**src/rtl/mult_seq_ctrl.sv**
```systemverilog
// Operand-select sequencer and result capture for the mux -> SIPO -> Wallace multiplier.
// Optional saturating product accumulator is built only when MULT_ACC_EN is defined.
module mult_seq_ctrl #(
    parameter int unsigned ACC_W = 10
) (
    input  logic             clock,
    input  logic             reset,
    input  logic             start,
    input  logic             acc_clr,
    input  logic [7:0]       y,
    output logic             sel0,
    output logic             sel1,
    output logic             sel2,
    output logic             sel3,
    output logic             busy,
    output logic             done,
    output logic [7:0]       product,
    output logic [ACC_W-1:0] acc
);

    localparam logic [1:0] S_IDLE    = 2'd0;
    localparam logic [1:0] S_SHIFT   = 2'd1;
    localparam logic [1:0] S_CAPTURE = 2'd2;

    logic [1:0] r_state;
    logic [1:0] r_cnt;
    logic       r_done;
    logic [7:0] r_product;
    logic [1:0] w_idx;

    always_ff @(posedge clock or posedge reset) begin
        if (reset) begin
            r_state   <= S_IDLE;
            r_cnt     <= '0;
            r_done    <= 1'b0;
            r_product <= '0;
        end else begin
            r_done <= 1'b0;
            case (r_state)
                S_IDLE: begin
                    if (start) begin
                        r_state <= S_SHIFT;
                        r_cnt   <= '0;
                    end
                end
                S_SHIFT: begin
                    // cnt wraps back to 0 on the last shift, ready for the next op
                    r_cnt <= r_cnt + 2'd1;
                    if (r_cnt == 2'd3) begin
                        r_state <= S_CAPTURE;
                    end
                end
                S_CAPTURE: begin
                    r_product <= y;
                    r_done    <= 1'b1;
                    r_state   <= S_IDLE;
                end
                default: begin
                    r_state <= S_IDLE;
                end
            endcase
        end
    end

    always_comb begin
        w_idx = '0;
        if (r_state == S_SHIFT) begin
            w_idx = r_cnt;
        end
    end

    always_comb begin
        sel0    = w_idx[0];
        sel1    = w_idx[1];
        sel2    = w_idx[0];
        sel3    = w_idx[1];
        busy    = (r_state == S_SHIFT) || (r_state == S_CAPTURE);
        done    = r_done;
        product = r_product;
    end

`ifdef MULT_ACC_EN
    logic [ACC_W-1:0] r_acc;
    logic [ACC_W:0]   w_sum;

    always_comb begin
        w_sum = {1'b0, r_acc} + (ACC_W+1)'(y);
    end

    // Clear takes priority over a same-edge capture
    always_ff @(posedge clock or posedge reset) begin
        if (reset) begin
            r_acc <= '0;
        end else if (acc_clr) begin
            r_acc <= '0;
        end else if (r_state == S_CAPTURE) begin
            r_acc <= w_sum[ACC_W] ? '1 : w_sum[ACC_W-1:0];
        end
    end

    always_comb begin
        acc = r_acc;
    end
`else
    logic w_unused_acc_clr;

    always_comb begin
        w_unused_acc_clr = acc_clr;
        acc              = '0;
    end
`endif

endmodule

```
**config.mk**
```make
export PLATFORM = ihp-sg13g2
export DESIGN_NAME = mult_seq_ctrl
export DESIGN_NICKNAME = d
export VERILOG_FILES = /design/src/rtl/mult_seq_ctrl.sv
export SDC_FILE = /design/constraint.sdc
export NUM_CORES = 1
export LEC_CHECK = 0
export ABC_CLOCK_PERIOD_IN_PS = 800
export BUFFER_PORTS_ARGS = -buffer_cell sg13g2_buf_2
export CORE_AREA = 25 25 88 91
export DETAILED_ROUTE_END_ITERATION = 7
export DIE_AREA = 0 0 113 116
export SLEW_MARGIN = 10
export SYNTH_ARGS = -nofsm -noshare
export SYNTH_HDL_FRONTEND = slang
export SYNTH_SLANG_ARGS = --single-unit
```
**constraint.sdc**
```tcl
create_clock -name clock -period 0.8 [get_ports clock]
set_input_delay 0.04 -clock clock [delete_from_list [all_inputs] [get_ports clock]]
set_output_delay 0.04 -clock clock [all_outputs]
set_load 0.01 [all_outputs]
```
# Word-level counts from Yosys, hierarchy flattened
# Index checks and enable logic that the tools add are counted.
# classes
n_addsub,1
n_eq_ne,5
mux,7
n_reduce_logical,5
# op_table
op,n
2-bit 2-to-1 mux,4
2-bit one-hot mux with 2 select lines,2
2-bit equality test (second input constant),2
2-bit != test (second input constant),2
2-bit AND reduction,2
2-bit by 1-bit adder with 2-bit output (second input constant),1
2-bit by 1-bit equality test with 1-bit output (second input constant),1
2-bit logical NOT,1
2-bit nonzero test,1
1-bit logical OR,1
1-bit 2-to-1 mux,1
# totals
reg_bits,13
elab_cells,22
inputBits,12
output_inout_bits,24

# Depth between registers and ports, before layout
# Gate-level depths: netlist of the first run.
# depth
ltp_word,3
depth_mapped,4
mapped_depth_nobuf,3

# Least setup slack after synthesis of the first run
# No wires, ideal clock.
# synth_path
kind,register to register
startpoint,register r_state[1]
endpoint,"register r_product[0], in the netlist product[0]"
setup_slack_ns,0.143
required_time_ns,0.678
synth_period_minus_slack_ns,0.657
t_arrival_ns,0.535
path_buffers,1
setup_ns,0.122
path_stages_with_launch,5
path_cell_list,dfrbpq_1 -> inv_4 -> nor2_2 -> buf_8 -> mux2_1
# synth_via
elab_chain_len,1
# synth_rtl
element,line,rtl
start: declaration,25,logic [1:0] r_state;
start signal: assignment,33,r_state <= S_IDLE;
start signal: assignment,42,r_state <= S_SHIFT;
start signal: assignment,50,r_state <= S_CAPTURE;
2-bit equality test,39,case (r_state)
end signal: assignment,54,r_product <= y;
end: declaration,28,logic [7:0] r_product;
# Every way passes these cells.
# A chain may end at the register's enable or synchronous reset.

# Worst setup path after layout of the first run
# layout_path
startpoint,register r_state[0]
endpoint,output sel0
# layout_via
elab_chain_len,2
# layout_rtl
element,line,rtl
2-bit by 1-bit equality test with 1-bit output,67,if (r_state == S_SHIFT) begin
2-bit 2-to-1 mux,67,
end: declaration,11,"output logic sel0,"
# Every way passes these cells.

==> impl_results.md, run 1 <==
* CP Capture Type: output pin
* Fin crit share at 0.952
* Commonest cells post-synth: 13 x dfrbpq_1, 12 x buf_1, 9 x mux2_1, 4 x and2_1
* Layout area overhead at 28.0%
* IO Port Bufs at 24
* Min Tclk post-route at 762 ps
* Crit Path Category: flop to output pin
* Root Driver: buf_2
* DR iter-0 viols at 23
* First-pass GRT wire length at 3290 µm
* Max-cap violation count at 0
* NetSw at 0.604 mW
* RSZ-0062 raised after global routing: yes
* CTS Buffer Depth at 2
* Vias per cell at 4.80
* Worst Hold End: product[1]
* Area contributors post-synth: dfrbpq_1 59%, mux2_1 15%, buf_1 8.1%
* PnR worst setup slack at 38.1 ps
* Critical-path cell list: nor2b_2 -> and2_1 -> buf_2
* Initial Util at 0.268
* CP max stage delay at 210 ps
* Worst-Margin Slew at 137 ps
* Vias in the first global route at 482
* Crit path launch: r_state[0]
* Pins over their slew limit at 0
* Count leader, synth: dfrbpq_1
* Cell area after layout at 0.00138 mm²
* Ratio of cells with drive above 1 in the final layout at 0.430
* Largest area contributor in the netlist: dfrbpq_1
* Fin. Hold Viols at 0
* Worst path arrival time at 720 ps
* Inserted Diodes at 0
* Clk pwr share at 0.082
* Fmax at 1310 MHz
* Drt total wl at 2240 µm
* Die width at 113 µm
* Grt total ovfl at 0
* Hold path depth at 2
* PD cells at 1810 mW/mm²
* Pre-Repair DR Iteration Count at 2
* Combinational Power Share at 0.362
* Layout Utilization at 0.343
* Largest net degree at the start of global routing at 8
* Die height at 116 µm
* Overall Global Routing Usage at 0.0238
* FF-to-FF Start: r_state[0]
* Relative slew slack at 0.945
* NumNets Final at 99
* Switching Fraction at 0.242
* Area after DPL at 0.00129 mm²
* IO Count at 36
* TritonCTS clock tree: built
* Sequential cell fraction of total power at 0.557
* RR Endpoint: r_cnt[0]
* Min-delay worst type: input pin to flop
* Post-synthesis cell type count at 16
* Residual DRC at 0
* Worst skew pair latency at 170 ps
* Avg Inst Size Synth at 20.7 µm²
* Ys flop type: dfrbpq_1
* Status: complete, no violations
* Seq cells post-synth at 13
* Internal at 1.89 mW
* Top-area cell type share of the netlist area at 0.592
* WL/cell at 26.0 µm
* Sequential area share after synthesis at 0.592
* Detail Route Antenna Nets at 0
* Core Region at 0.00401 mm²
* Worst Skew at 1.17 ps
* Final setup fails at 0
* Critical Path RT at 760 ps
* CP max-delay cell: dfrbpq_2
* TritonCTS buffer count at 3
* Final hold slack at 55.2 ps
* Initial antenna violation count at 0
* Sink Count at 13
* DPL Wire Length at 1940 µm
* Worst Setup Start Kind: flop
* Reg2reg setup slack at 40 ps
* Synth warn at 1
* Peak supply drop at 3830 µV
* Rows at 17
* H-tree Lvls at 1
* Worst-case reg-to-reg path depth at 5
* HP Start: y[1]
* P_leak at 172 nW
* CTS clk-pin slew, worst paths at 70 ps
* Die ar. at 0.0131 mm²
* Cells after Synth at 52
* Max-fanout violation count at 0
* Routed via count at 413
* Synth Cell Area at 0.00108 mm²
* Max FO, Critical Path at 4
* Pre-CTS WS at 10.6 ps
* Tap cells at 0
* Final RePlAce weighted congestion at 0.561
-- worst max path at each step --
stage,endpoint,slack [ps],cells past startpoint
finish,sel0,40,3
global route,sel3,-50,3
CTS,sel3,-1,3
floorplan,product[0],140,4
detailed placement,product[5],10,4
global placement,product[5],30,4
-- critical path: cells and delay by family (launching register included) --
kind,cells,cell delay [ps]
flip-flops,1,210
AND/OR/NAND/NOR,2,260
buffers and inverters,1,90
-- power by group through the flow --
stage / logic (mW) / clock network [mW] / registers (mW)
2_1_floorplan: 0.441 / 0 / 1.43
3_3_place_gp: 0.802 / 0 / 1.40
3_5_place_dp: 0.808 / 0 / 1.41
4_1_cts: 0.827 / 0.211 / 1.39
5_1_grt: 1.00 / 0.239 / 1.42
6_report: 0.902 / 0.204 / 1.39
-- what timing repair did --
action                                  in CTS  in global routing
hold buffers                                 0                  0
endpoints found under the setup margin       9                  5
setup buffers                                1                  4
gates resized for setup                      2                  2
pin swaps                                    0                  2
-- per-layer routing --
layer / vias up / routed length (µm) / track usage
Metal3: 4 / 1270 / 0.0459
Metal4: 0 / 5 / 0
Metal1: 225 / - / -
Metal5: - / 0 / 0
Metal2: 184 / 959 / 0.0492
-- per-stage QoR --
stage               power (mW)  std cells  TNS, ps
detailed placement        2.22         77        0
CTS                       2.43         82    -1.56
finish                    2.49         86        0
global placement          2.20         77        0
global route              2.66         86     -243
floorplan                 1.87         61        0
-- final cells by class --
class	instances	area (µm²)
fill	261	2630
sequential	13	640
timing repair buffer	34	310
multi-input combinational	23	305
tie	10	72.6
clock buffer	3	27.2
inverter	2	16.3
clock inverter	1	5.44
-- cells by family after synthesis --
group,Yosys count,synth area share
buffers and inverters,15,0.118
DFF,13,0.592
and+or+nand+nor,10,0.0944
muxes,9,0.152
AOI/OAI and AO/OA,4,0.0371
other,1,0.00675
-- placed cells by master (no fill, tap or decap), types with 2 or more instances in the layout --
cell type	instances
mux2_1	9
or2_2	2
and2_1	4
tielo	10
buf_2	29
dfrbpq_2	2
inv_1	2
buf_1	7
dfrbpq_1	11
o21ai_1	2
-- flip-flops by register name (all words and copies together) (netlist names) --
register	count
product	8
done	1
r_cnt	2
r_state	2
Power figures use the tool's default switching activity.
==> run 2, diff against run 1 <==
Settings changed: CORE_AREA 25 25 88 91 to 22 22 85 88, DIE_AREA 0 0 113 116 to 0 0 107 110, SETUP_SLACK_MARGIN set to 0.1.
==> impl_results.md, run 2 (synthesis results as in run 1) <==
* Status: complete, no violations
* DPL Wire Length at 1860 µm (-4.2%)
* Min Tclk post-route at 781 ps (+19.1 ps)
* Reg2reg setup slack at 40 ps (about the same)
* Max FFs per register at 8 (unchanged)
* Die width at 107 µm (-5.3%)
* Worst path arrival time at 740 ps (+20 ps)
* Grt total ovfl at 0 (unchanged)
* Rows at 17 (unchanged)
* Highest-count cells in the layout ignoring fill and taps: 29 x buf_2, 11 x dfrbpq_1, 10 x tielo
* Critical-path cell list: buf_2 -> nor2b_2 -> and2_1 -> buf_2
* Fmax at 1280 MHz (-2.5%)
* Worst Setup Start Kind: flop
* Vias per cell at 4.60 (-4.2%)
* H-tree Lvls at 1 (unchanged)
* CP max stage delay at 210 ps (about the same)
* Max-fanout violation count at 0 (unchanged)
* Peak supply drop at 3980 µV (+3.8%)
* Max-cap violation count at 0 (unchanged)
* Worst skew pair latency at 170 ps (about the same)
* CTS Buffer Depth at 2 (unchanged)
* P_leak at 171 nW (-0.66%)
* IO Port Bufs at 24 (unchanged)
* Die height at 110 µm (-5.2%)
* Fin. Hold Viols at 0 (unchanged)
* Core Region at 0.00404 mm² (+0.77%)
* Worst Skew at 1.07 ps (-0.0983 ps)
* Vias in the first global route at 465 (-3.5%)
* PD cells at 1740 mW/mm² (-3.7%)
* Detail Route Antenna Nets at 0 (unchanged)
* Routed via count at 414 (+0.24%)
* Critical Path RT at 760 ps (about the same)
* First-pass GRT wire length at 3150 µm (-4.2%)
* Pre-Repair DR Iteration Count at 2 (unchanged)
* TritonCTS buffer count at 3 (unchanged)
* Pins over their slew limit at 0 (unchanged)
* Min-delay worst type: input pin to flop
* # fillers at 255 (-2.3%)
* CP Capture Type: output pin
* NumNets Final at 103 (+4.0%)
* RSZ-0062 raised after global routing: yes
* Die ar. at 0.0118 mm² (-10%)
* Largest net degree at the start of global routing at 9 (+1)
* Max FO, Critical Path at 5 (+1)
* CTS clk-pin slew, worst paths at 70 ps (about the same)
* Residual DRC at 0 (unchanged)
* WL Metal4 at 0 µm (-100%)
* WL Metal3 at 1170 µm (-8.2%)
* Final setup fails at 0 (unchanged)
* IO Count at 36 (unchanged)
* Relative slew slack at 0.940 (-0.00495)
* CP Buf/Inv Count at 2 (+1)
* Pwr Total at 2.58 mW (+3.3%)
* Final RePlAce weighted congestion at 0.503 (-10%)
* Final hold slack at 59.5 ps (+4.31 ps)
* Inserted Diodes at 0 (unchanged)
* Area after DPL at 0.00127 mm² (-1.1%)
* Layout area overhead at 37.3%
* Ratio of cells with drive above 1 in the final layout at 0.444 (+0.0142)
* CP max-delay cell: dfrbpq_2
* Drt total wl at 2220 µm (-0.80%)
* Initial antenna violation count at 0 (unchanged)
* Root Driver: buf_2
* Hold Buf Count CTS at 0 (unchanged)
* Sink Count at 13 (unchanged)
* Fin crit share at 0.976 (+0.0239)
* Tap cells at 0 (unchanged)
* Overall Global Routing Usage at 0.0260 (+0.00217)
* Cell area after layout at 0.00148 mm² (+7.2%)
* CP delay by family, top: flip-flops
* Metal2 wire length at 1050 µm (+9.5%)
* WL/cell at 24.7 µm (-5.2%)
* DR iter-0 viols at 13 (-43%)
* TritonCTS clock tree: built
* Most frequent CP cell: buf_2
* Worst-Margin Slew at 149 ps (+12.4 ps)
* Initial Util at 0.266 (-0.00205)
* Commonest non-fill, non-tap cell in the layout: buf_2
* Crit Path Category: flop to output pin
-- run 2: cell count changes in the layout (fill, tap and decap cells not counted), sizes merged --
cell,before,now
buf,37,41
-- run 2: power by group --
group / internal [mW] / switching, mW
Clock: 0.0790 / 0.121
Sequential: 1.28 / 0.112
Combinational: 0.598 / 0.389
Total: 1.95 / 0.622
-- run 2: final timing paths --
check / from / to / cells past startpoint
max: r_state[1] / sel3 / 4
min: y[7] / product[7] / 2
max reg2reg: r_state[1] / product[5] / 5
min reg2reg: product[2] / product[2] / 1
max in group asynchronous: reset / r_cnt[0] / 3
min in group asynchronous: reset / done / 2
-- run 2: worst reg2reg max path: stages (launching register included) --
cell,delay [ps]
dfrbpq_2,210
inv_4,30
nor2_2,80
buf_2,100
buf_8,70
mux2_1,160
-- run 2: routing by layer --
| layer | up-vias | part of all wire | track usage |
|---|---|---|---|
| Metal1 | 233 | - | - |
| Metal4 | 0 | 0 | 0 |
| Metal5 | - | 0 | 0 |
| Metal3 | 0 | 0.53 | 0.0468 |
| Metal2 | 181 | 0.47 | 0.0580 |
-- run 2: what timing repair did --
action / in CTS / in global routing
endpoints found under the setup margin: 13 / 14
gates resized for setup: 6 / 5
cloned: 0 / 0
setup buffers: 6 / 5
pin swaps: 2 / 5
-- run 2: area by class of cell --
cell class | count | area (µm²) | area share
clock buffer | 3 | 27.2 | 0.0184
multi-input combinational | 23 | 305 | 0.206
inverter | 2 | 16.3 | 0.0111
clock inverter | 1 | 5.44 | 0.00369
timing repair buffer | 38 | 410 | 0.278
sequential | 13 | 640 | 0.434
tie | 10 | 72.6 | 0.0491
-- run 2: through the flow --
step	util	setup TNS, ps	instances	setup slack, ps
2_1_floorplan	-	0	61	143
3_3_place_gp	0.315	0	75	61.2
3_5_place_dp	0.315	0	75	47.1
4_1_cts	0.339	0	85	8.40
5_1_grt	0.366	-133	90	-38.9
6_report	0.366	0	90	19.0
==> run 3, diff against run 2 <==
Settings changed: CELL_PAD_IN_SITES_DETAIL_PLACEMENT set to 1, CELL_PAD_IN_SITES_GLOBAL_PLACEMENT set to 1, PLACE_DENSITY_LB_ADDON set to 0.1.
==> impl_results.md, run 3 (synthesis results as in run 1) <==
* WL/cell at 25.9 µm (+4.8%)
* Fmax at 1280 MHz (-0.39%)
* DPL Wire Length at 1860 µm (-0.34%)
* Die width at 107 µm (unchanged)
* Vias in the first global route at 489 (+5.2%)
* Layout Utilization at 0.350 (-0.0153)
* Root Driver: buf_2
* Routed via count at 402 (-2.9%)
* Drt total wl at 2280 µm (+2.5%)
* Fin Setup TNS at 0 ps (unchanged)
* Rows at 17 (unchanged)
* Relative slew slack at 0.927 (-0.0132)
* Vias per cell at 4.57 (-0.69%)
* Min-delay worst type: input pin to flop
* CP Capture Type: output pin
* Layout area overhead at 31.5%
* Min Tclk post-route at 784 ps (+3.07 ps)
* Max-fanout violation count at 0 (unchanged)
* Peak supply drop at 5700 µV (+43%)
* Fin. Hold Viols at 0 (unchanged)
* H-tree Lvls at 1 (unchanged)
* PD cells at 1770 mW/mm² (+1.3%)
* WL Metal3 at 1040 µm (-11%)
* Detail Route Antenna Nets at 0 (unchanged)
* TritonCTS buffer count at 3 (unchanged)
* Tap cells at 0 (unchanged)
* WL Metal4 at 0 µm (unchanged)
* DR iter-0 viols at 13 (unchanged)
* Worst Setup Start Kind: flop
* Worst-Margin Slew at 183 ps (+33.2 ps)
* Ratio of cells with drive above 1 in the final layout at 0.455 (+0.0101)
* Critical Path RT at 760 ps (about the same)
* RSZ-0062 raised after global routing: yes
* Die ar. at 0.0118 mm² (unchanged)
* Commonest non-fill, non-tap cell in the layout: buf_2
* Pre-Repair DR Iteration Count at 4 (+2)
* Final RePlAce weighted congestion at 0.495 (-1.6%)
* First-pass GRT wire length at 3380 µm (+7.1%)
* # fillers at 296 (+16%)
* Residual DRC at 0 (unchanged)
* Worst path arrival time at 740 ps (about the same)
* Die height at 110 µm (unchanged)
* Inserted Diodes at 0 (unchanged)
* CTS Buffer Depth at 2 (unchanged)
* NumNets Final at 101 (-1.9%)
* P_leak at 163 nW (-4.9%)
* Core Region at 0.00404 mm² (unchanged)
* Max-cap violation count at 0 (unchanged)
* TritonCTS clock tree: built
* Pins over their slew limit at 0 (unchanged)
* Metal2 wire length at 1230 µm (+17%)
* Grt total ovfl at 0 (unchanged)
* Crit Path Category: flop to output pin
* Max FFs per register at 8 (unchanged)
* Final hold slack at 53.6 ps (-5.92 ps)
* Highest-count cells in the layout ignoring fill and taps: 30 x buf_2, 11 x dfrbpq_1, 10 x tielo
* IO Count at 36 (unchanged)
* Overall Global Routing Usage at 0.0278 (+0.00180)
* IO Port Bufs at 24 (unchanged)
* Final setup fails at 0 (unchanged)
* Sink Count at 13 (unchanged)
* Initial Util at 0.266 (unchanged)
* Initial antenna violation count at 0 (unchanged)
* Max FO, Critical Path at 4 (-1)
* Worst Skew at 4.25 ps (+3.18 ps)
* Status: complete, no violations
* Worst skew pair latency at 170 ps (about the same)
* Fin crit share at 0.980 (+0.00384)
* CTS clk-pin slew, worst paths at 70 ps (about the same)
* Largest net degree at the start of global routing at 8 (-1)
[run 3: layout make-up]
class	instances	area, µm²	area share
sequential	13	640	0.453
tie	10	72.6	0.0513
inverter	2	16.3	0.0115
timing repair buffer	36	343	0.242
clock buffer	3	27.2	0.0192
multi-input combinational	23	310	0.219
clock inverter	1	5.44	0.00385
[run 3: worst max-delay path: stages (launching register included)]
cell	delay [ps]
dfrbpq_2	220
inv_4	30
nor2_2	40
buf_8	80
or2_2	130
buf_8	80
[run 3: through the flow]
step	cell area (µm²)	setup WS, ps	power, mW	instances
2_1_floorplan	1140	143	1.87	61
3_3_place_gp	1290	45.4	2.20	75
3_5_place_dp	1290	43.1	2.20	75
4_1_cts	1400	1.13	2.53	88
5_1_grt	1420	-52.5	2.65	88
6_report	1420	15.9	2.50	88
[run 3: final timing paths]
kind	cells past startpoint	end	startpoint	slack (ps)
worst max-delay path	5	busy	r_state[1]	20
worst min-delay path	2	product[6]	y[6]	50
worst max register to register	5	product[4]	r_state[1]	20
worst min register to register	1	product[3]	product[3]	330
max in group asynchronous	3	r_cnt[1]	reset	400
min in group asynchronous	2	product[2]	reset	210
[run 3: timing repair]
| item | CTS | global route |
|---|---|---|
| pin swaps | 5 | 1 |
| hold buffers | 0 | 0 |
| gates cloned | 0 | 0 |
| setup buffers | 9 | 0 |
| resized for setup | 3 | 4 |
| endpoints found under the setup margin | 12 | 17 |
[run 3: where the power goes]
group	total [mW]	internal, mW	switching [mW]
Combinational	0.904	0.542	0.363
Clock	0.207	0.0792	0.128
Sequential	1.39	1.28	0.113
[run 3: per-layer routing]
| metal | track usage | part of all wire | up-vias |
|---|---|---|---|
| Metal2 | 0.0686 | 0.54 | 173 |
| Metal4 | 0 | 0 | 0 |
| Metal3 | 0.0449 | 0.46 | 0 |
| Metal1 | - | - | 229 |
| Metal5 | 0 | 0 | - |
